## src/rtl/decoder38_grant.sv

```systemverilog
// ---------------------------------------------------------------------------
// decoder38_grant
// Grant-side counterpart of the 8:3 priority encoder. Accepts an encoded
// request {code, code_valid} when enabled and idle, then holds a registered
// one-hot grant to that requester until done, a hold timeout, or loss of en.
// After a done/timeout release, a programmable idle gap elapses before the
// next code is accepted.
//
// Ports
//   clk         in   rising-edge clock
//   rst         in   asynchronous active-high reset
//   en          in   block enable
//   code_valid  in   encoded request present
//   code        in   [2:0] encoded requester index
//   code_ready  out  block accepts a code this cycle (combinational)
//   done        in   granted requester finished (pulse or level)
//   grant       out  [7:0] registered one-hot grant
//   grant_valid out  high while any grant bit is set
//   code_q      out  [2:0] code of the current/last grant
//   timeout     out  one-cycle pulse when a grant is released by timeout
//
// state   | meaning
// --------+---------------------------------------------------------------
// S_IDLE  | waiting for code_valid while en is high; code_ready follows en
// S_GRANT | grant held; hold timer running; code input ignored
// S_GAP   | post-release idle gap; code_ready low
// ---------------------------------------------------------------------------
module decoder38_grant #(
   parameter int TIMEOUT = 16,
   parameter int GAP     = 1
) (
   input  logic       clk,
   input  logic       rst,
   input  logic       en,
   input  logic       code_valid,
   input  logic [2:0] code,
   output logic       code_ready,
   input  logic       done,
   output logic [7:0] grant,
   output logic       grant_valid,
   output logic [2:0] code_q,
   output logic       timeout
);

   localparam int TW = (TIMEOUT > 0) ? $clog2(TIMEOUT + 1) : 1;
   localparam int GW = ($clog2(GAP + 1) > 0) ? $clog2(GAP + 1) : 1;

   // TIMEOUT=0 leaves T_LAST unused: the timeout branch is gated off.
   localparam logic [TW-1:0] T_LAST = TW'((TIMEOUT > 0) ? TIMEOUT - 1 : 0);
   localparam logic [TW-1:0] T_MAX  = {TW{1'b1}};
   localparam logic [GW-1:0] G_LAST = GW'((GAP > 0) ? GAP - 1 : 0);

   typedef enum logic [1:0] {
      S_IDLE  = 2'd0,
      S_GRANT = 2'd1,
      S_GAP   = 2'd2
   } state_t;

   state_t          state;
   logic [TW-1:0]   timer;
   logic [GW-1:0]   gap_cnt;

   assign code_ready = en & (state == S_IDLE);

   always_ff @(posedge clk or posedge rst) begin
      if (rst) begin
         state       <= S_IDLE;
         grant       <= 8'h00;
         grant_valid <= 1'b0;
         code_q      <= 3'd0;
         timeout     <= 1'b0;
         timer       <= '0;
         gap_cnt     <= '0;
      end else begin
         timeout <= 1'b0;
         case (state)
            S_IDLE: begin
               if (code_valid && code_ready) begin
                  code_q      <= code;
                  grant       <= 8'd1 << code;
                  grant_valid <= 1'b1;
                  timer       <= '0;
                  state       <= S_GRANT;
               end
            end

            S_GRANT: begin
               // Losing en outranks done and timeout and skips the gap.
               if (!en) begin
                  grant       <= 8'h00;
                  grant_valid <= 1'b0;
                  state       <= S_IDLE;
               end else if (done) begin
                  grant       <= 8'h00;
                  grant_valid <= 1'b0;
                  gap_cnt     <= '0;
                  state       <= S_GAP;
               end else if ((TIMEOUT != 0) && (timer == T_LAST)) begin
                  grant       <= 8'h00;
                  grant_valid <= 1'b0;
                  timeout     <= 1'b1;
                  gap_cnt     <= '0;
                  state       <= S_GAP;
               end else if (timer != T_MAX) begin
                  timer <= timer + 1'b1;
               end
            end

            S_GAP: begin
               if (!en || (gap_cnt == G_LAST)) begin
                  state <= S_IDLE;
               end else begin
                  gap_cnt <= gap_cnt + 1'b1;
               end
            end

            default: begin
               grant       <= 8'h00;
               grant_valid <= 1'b0;
               state       <= S_IDLE;
            end
         endcase
      end
   end

endmodule
```

## config.mk

```make
export PLATFORM = ihp-sg13g2
export DESIGN_NAME = decoder38_grant
export DESIGN_NICKNAME = d
export VERILOG_FILES = /design/src/rtl/decoder38_grant.sv
export SDC_FILE = /design/constraint.sdc
export NUM_CORES = 1
export LEC_CHECK = 0
export ABC_CLOCK_PERIOD_IN_PS = 2500
export BUFFER_PORTS_ARGS = -buffer_cell sg13g2_buf_4
export CORE_AREA = 22 22 85 88
export DETAILED_ROUTE_END_ITERATION = 16
export DIE_AREA = 0 0 107 110
export GPL_ROUTABILITY_DRIVEN = 0
export GPL_TIMING_DRIVEN = 1
export HOLD_SLACK_MARGIN = 0.06
export PLACE_DENSITY = 0.7
export SYNTH_ARGS = -nofsm -noshare
export SYNTH_HDL_FRONTEND = slang
export SYNTH_SLANG_ARGS = --single-unit
```

## constraint.sdc

```tcl
create_clock -name clk -period 2.5 [get_ports clk]
set_input_delay 0.5 -clock clk [delete_from_list [all_inputs] [get_ports clk]]
set_output_delay 0.5 -clock clk [all_outputs]
set_load 0.005 [all_outputs]
```

==> results.sh, run 1 <==
export IMPL_outcome="finished clean"
export IMPL_antenna_cells=0
export IMPL_cts_clk_slew_worst_paths_ns=0.07
export IMPL_holdBufCountCts=0
export IMPL_rows=17
export IMPL_fin_crit_ns=1.46
export IMPL_drcViolationCount=0
export IMPL_comb_power_share_pct=11.9
export IMPL_dp_slack_ns=1.04
export IMPL_avgSynthCellArea_sq_um=18.3
export IMPL_grt_ovfl_total=0
export IMPL_vias_per_cell=6.20
export IMPL_ir_drop_v=0.00193
export IMPL_n_fill_cell=230
export IMPL_cts_buffers=5
export IMPL_worst_pin_slew_ns=0.242
export IMPL_synth_seq_area_share_pct=56.8
export IMPL_synth_seq_cells=21
export IMPL_max_freq_mhz=684
export IMPL_routed_wl_metal3_microns=1400
export IMPL_fin_ws_ns=1.04
export IMPL_power_density_mw_per_mm2=328
export IMPL_swShare_pct=18.0
export IMPL_dp_hpwl_microns=2550
export IMPL_yosys_top_cells_count="dfrbpq_1 (21), inv_1 (11), o21ai_1 (10)"
export IMPL_cts_resized=0
export IMPL_io_pins=22
export IMPL_coreArea_sq_mm=0.00404
export IMPL_critPathCaptureType="output pin"
export IMPL_yosysTopAreaCell="dfrbpq_1"
export IMPL_grt_pass1_wl_microns=5020
export IMPL_setup_tns_ns=0
export IMPL_ys_types=27
export IMPL_power_frac_seq_pct=71.8
export IMPL_clockBufferDepth=2
export IMPL_finalNetCount=137
export IMPL_ys_flop_type="dfrbpq_1"
export IMPL_clock_latency_ns=0.19
export IMPL_totalWireLength_microns=3210
export IMPL_initial_utilization_pct=44.8
export IMPL_finalPower_mw=0.711
export IMPL_worstSetupStartpointType="input pin"
export IMPL_regArea_sq_mm=0.00103
export IMPL_wl_metal2_microns=1710
export IMPL_cts_root_buf="buf_2"
export IMPL_slew_headroom_pct=90.3
export IMPL_drtIter0Drc=34
export IMPL_final_util_pct=53.6
export IMPL_yosysWarnings=1
export IMPL_path_class="in2out"
export IMPL_p_leak_nw=128
export IMPL_cts_num_sinks=21
export IMPL_hp_class="reg2reg"
export IMPL_synth_area_leaders="dfrbpq_1 (57%), o21ai_1 (5.0%), a21o_1 (4.9%), nand4_1 (3.6%), inv_1 (3.3%)"
export IMPL_pwr_share_clk_pct=16.3
export IMPL_synth_top_cell_area_share_pct=56.8
export IMPL_io_buffers=21
export IMPL_die_y_microns=110
export IMPL_grt_total_usage_pct=3.96
export IMPL_crit_fanout=5
export IMPL_synth_nets=107
export IMPL_ant_nets=0
export IMPL_vias=806
export IMPL_antenna_found_initial=0
export IMPL_drive_gt1_share_pct=25.4
export IMPL_slew_viol_final=0
export IMPL_area_growth_pct=19.6
export IMPL_hold_slack_ns=0.282
export IMPL_final_cell_area_sq_mm=0.00217
export IMPL_nWellTaps=0
export IMPL_routedWlPerCell_microns=24.7
export IMPL_critical_path_required_ns=2.00
export IMPL_htreeDepth=2
export IMPL_crit_arrival_ns=0.96
export IMPL_die_w_microns=107
export IMPL_rsz0062_at_grt="no"
export IMPL_finClkSkew_ns=0.00584
export IMPL_synth_cell_area_sq_mm=0.00181
export IMPL_hold_viol=0
export IMPL_syn_inst=99
export IMPL_layout_worst_path_cycle_share_pct=58.5
export IMPL_postCtsSetupBuffers=0
export IMPL_grt_pass1_vias=816
export IMPL_drv_cap=0
export IMPL_synth_most_common_cell="dfrbpq_1"
export IMPL_p_switching_mw=0.128
export IMPL_placed_area_sq_mm=0.00210
export IMPL_cts_tree="built"
export IMPL_drv_fanout=0
export IMPL_dr_pass1_iters=4
export IMPL_wl_metal4_microns=107
export IMPL_dpl_cell_count=122
export IMPL_p_int_mw=0.583
export IMPL_instances_no_fill=130
export IMPL_final_setup_viol_count=0
export IMPL_multi_input_area_sq_um=675
export IMPL_die_area_sq_mm=0.0118
export IMPL_grt_max_degree=9
[power by group through the flow]
| stage | combinational, mW | clock, mW | sequential [mW] |
|---|---|---|---|
| final | 0.0850 | 0.116 | 0.510 |
| after global routing | 0.0944 | 0.132 | 0.512 |
| after CTS | 0.0867 | 0.121 | 0.510 |
| after detailed placement | 0.0860 | 0 | 0.519 |
| after global placement | 0.0847 | 0 | 0.518 |
| after floorplan | 0.0443 | 0 | 0.514 |
[final timing paths]
kind,to,startpoint,slack (ns),cells past startpoint
min in group asynchronous,timer[2],rst,0.60,2
worst min-delay path,gap_cnt,gap_cnt,0.28,2
worst max register to register,grant[4],state[1],1.40,5
worst min register to register,gap_cnt,gap_cnt,0.28,2
max in group asynchronous,grant[2],rst,1.44,4
worst max-delay path,code_ready,en,1.04,4
[critical path, cell delays in order]
cell	delay [ns]
buf_4	0.08
nor2b_2	0.15
nor2b_1	0.13
buf_4	0.10
[layout by cell type (no fill, tap or decap), types with 5 or more instances in the layout]
cell and instances:
dfrbpq_1 21, buf_4 21, a21o_1 7, o21ai_1 10, buf_1 5, nand4_1 6, nand2_1 5, buf_2 5
nor4_1 5, a21oi_1 6, inv_1 14
[routing by layer]
| layer | GRT usage [%] | part of all wire, % | vias to the layer above |
|---|---|---|---|
| Metal1 | - | - | 423 |
| Metal2 | 10.2 | 53 | 360 |
| Metal3 | 6.08 | 44 | 23 |
| Metal4 | 0 | 3.3 | 0 |
| Metal5 | 0 | 0 | - |
[area by class of cell]
cell class	count	share of cell area [%]
clock buffers	5	2.09
clock inverters	3	0.754
inverters	11	2.76
multi-input cells	64	31.2
flip-flops and latches	21	47.5
repair buffers	26	15.7
[flip-flops by register name, summed over array words and instances (netlist names)]
name and count:
grant 8, timer 5, code_q 3, state 2, gap_cnt 1, grant_valid 1, timeout 1
[logic make-up after synthesis]
family | Yosys count | share of synthesized area (%)
buf+inv | 14 | 5.91
mux | 2 | 2.10
compound gates | 26 | 15.1
flops | 21 | 56.8
simple gates | 36 | 20.0
Power figures use the tool's default switching activity.
==> inputs of run 2 (changes only) <==
--- a/config.mk
+++ b/config.mk
@@ -5,7 +5,7 @@
 export SDC_FILE = /design/constraint.sdc
 export NUM_CORES = 1
 export LEC_CHECK = 0
-export ABC_CLOCK_PERIOD_IN_PS = 2500
+export ABC_CLOCK_PERIOD_IN_PS = 1200
 export BUFFER_PORTS_ARGS = -buffer_cell sg13g2_buf_4
 export CORE_AREA = 22 22 85 88
 export DETAILED_ROUTE_END_ITERATION = 16
@@ -13,7 +13,7 @@
 export GPL_ROUTABILITY_DRIVEN = 0
 export GPL_TIMING_DRIVEN = 1
 export HOLD_SLACK_MARGIN = 0.06
-export PLACE_DENSITY = 0.7
+export PLACE_DENSITY = 0.73
 export SYNTH_ARGS = -nofsm -noshare
 export SYNTH_HDL_FRONTEND = slang
 export SYNTH_SLANG_ARGS = --single-unit
==> constraint.sdc (replaced) <==
create_clock -name clk -period 1.2 [get_ports clk]
set_input_delay 0.24 -clock clk [delete_from_list [all_inputs] [get_ports clk]]
set_output_delay 0.24 -clock clk [all_outputs]
set_load 0.005 [all_outputs]
==> run 2 against run 1 <==
Compared with the run above: combinational power rose by 110%; worst hold slack got worse by 0.085 ns; largest cell class unchanged; setup slack got worse by 0.85 ns; total power rose by 110%; clock skew barely moved; via count fell by 3.6%; largest power group unchanged.
==> results.sh, run 2 (synthesis gave the netlist of run 1 again) <==
export IMPL_outcome="finished clean"
export IMPL_worstSetupStartpointType="flip-flop"
export IMPL_io_buffers=21
export IMPL_grt_pass1_vias=818
export IMPL_wl_metal2_microns=1770
export IMPL_layout_common_cells="dfrbpq_1 (21), buf_4 (21), inv_1 (14), o21ai_1 (10), a21o_1 (7)"
export IMPL_layout_worst_path_cycle_share_pct=84.3
export IMPL_reg2regPathDepth=6
export IMPL_rr_endpoint="code_q[2]"
export IMPL_hold_viol=0
export IMPL_slew_headroom_pct=90.5
export IMPL_cts_buffers=5
export IMPL_drv_cap=0
export IMPL_top_register="grant"
export IMPL_postCtsSetupBuffers=0
export IMPL_grt_total_usage_pct=3.98
export IMPL_critical_path_required_ns=0.96
export IMPL_crit_arrival_ns=0.77
export IMPL_worst_pin_slew_ns=0.239
export IMPL_rsz0062_at_grt="no"
export IMPL_drcViolationCount=0
export IMPL_rows=17
export IMPL_holdBufCountCts=0
export IMPL_r2r_start="state[0]"
export IMPL_clockBufferDepth=2
export IMPL_finalNetCount=138
export IMPL_power_density_mw_per_mm2=678
export IMPL_initial_utilization_pct=44.8
export IMPL_slew_viol_final=0
export IMPL_dp_hpwl_microns=2430
export IMPL_final_setup_viol_count=0
export IMPL_vias=777
export IMPL_area_growth_pct=20.1
export IMPL_crit_path_end="code_ready"
export IMPL_routed_wl_metal3_microns=1260
export IMPL_io_pins=22
export IMPL_wl_metal4_microns=22
export IMPL_drv_fanout=0
export IMPL_ant_nets=0
export IMPL_die_y_microns=110
export IMPL_worst_path_stages=3
export IMPL_cts_clk_slew_worst_paths_ns=0.06
export IMPL_cts_root_buf="buf_2"
export IMPL_crit_chain="nor2b_2 > nor2b_1 > buf_4"
export IMPL_regToRegSetupSlack_ns=0.21
export IMPL_grt_pass1_wl_microns=5120
export IMPL_cp_top_family="flip-flops"
export IMPL_setup_tns_ns=0
export IMPL_drive_gt1_share_pct=26.0
export IMPL_slowest_stage="dfrbpq_1"
export IMPL_p_leak_nw=129
export IMPL_antenna_found_initial=0
export IMPL_ir_drop_v=0.00536
export IMPL_dr_pass1_iters=3
export IMPL_cts_tree="built"
export IMPL_cpPeakStageDelay_ns=0.24
export IMPL_grt_ovfl_total=0
export IMPL_hp_class="in2reg"
export IMPL_critPathCaptureType="output pin"
export IMPL_clock_latency_ns=0.19
export IMPL_htreeDepth=2
export IMPL_antenna_cells=0
export IMPL_crit_path_start="state[1]"
export IMPL_routedWlPerCell_microns=23.4
export IMPL_vias_per_cell=5.93
export IMPL_cts_resized=0
export IMPL_cts_num_sinks=21
export IMPL_die_area_sq_mm=0.0118
export IMPL_path_class="reg2out"
export IMPL_grt_max_degree=9
export IMPL_crit_fanout=5
export IMPL_die_w_microns=107
export IMPL_drtIter0Drc=84
export IMPL_path_buf_inv=1
export IMPL_top_regs="grant x8, timer x5, code_q x3"
export IMPL_coreArea_sq_mm=0.00404
export IMPL_fin_crit_ns=1.01
export IMPL_hold_slack_ns=0.197
export IMPL_totalWireLength_microns=3060
export IMPL_finClkSkew_ns=0.00559
export IMPL_n_fill_cell=229
export IMPL_nWellTaps=0
export IMPL_max_freq_mhz=988
export IMPL_largest_register_ffs=8
==> run 2: changes by cell type in the layout (fill, tap and decap cells not counted), sizes merged <==
| cell | previous run | this run |
|---|---|---|
| buf | 31 | 32 |
==> run 2: final cells by class <==
cell class              count  area, sq um  area share [%]
clock buffers               5         45.4            2.09
clock inverters             3         16.3           0.751
inverters                  11         59.9            2.75
multi-input cells          64          675            31.0
flip-flops and latches     21         1030            47.3
repair buffers             27          350            16.1
==> run 2: worst reg2reg max path, delay by kind of cell (launching register included) <==
kind                   cells  stage delay (ns)
buffers and inverters      3             0.44
flip-flops                 1             0.20
AND/OR/NAND/NOR            2             0.18
AO/OA/AOI/OAI              1             0.04
==> run 2: how the worst min path moves through the flow <==
stage               startpoint       end  cells past startpoint
detailed placement     gap_cnt   gap_cnt                      2
floorplan              gap_cnt   gap_cnt                      2
CTS                         en  state[1]                      3
global placement       gap_cnt   gap_cnt                      2
global route                en  state[1]                      3
finish                      en  state[1]                      3
==> run 2: metrics by stage <==
| step | setup WS [ns] | std cells | instance area (sq um) | util [%] | power (mW) |
|---|---|---|---|---|---|
| finish | 0.188 | 131 | 2180 | 53.8 | 1.48 |
| global route | 0.0856 | 131 | 2180 | 53.8 | 1.53 |
| CTS | 0.171 | 131 | 2180 | 53.8 | 1.49 |
| detailed placement | 0.121 | 123 | 2110 | 52.3 | 1.26 |
| global placement | 0.137 | 123 | 2110 | 52.3 | 1.26 |
| floorplan | 0.285 | 99 | 1810 | - | 1.16 |
==> run 2: power by group <==
group	internal (mW)	switching (mW)	total (mW)
registers	1.02	0.0387	1.06
clock network	0.0906	0.142	0.233
logic	0.103	0.0772	0.180
==> run 2: layer usage <==
metal | GRT usage (%) | vias up | part of all wire [%]
Metal5 | 0 | - | 0
Metal2 | 11.0 | 344 | 58
Metal4 | 0 | 0 | 0.72
Metal1 | - | 429 | -
Metal3 | 5.51 | 4 | 41
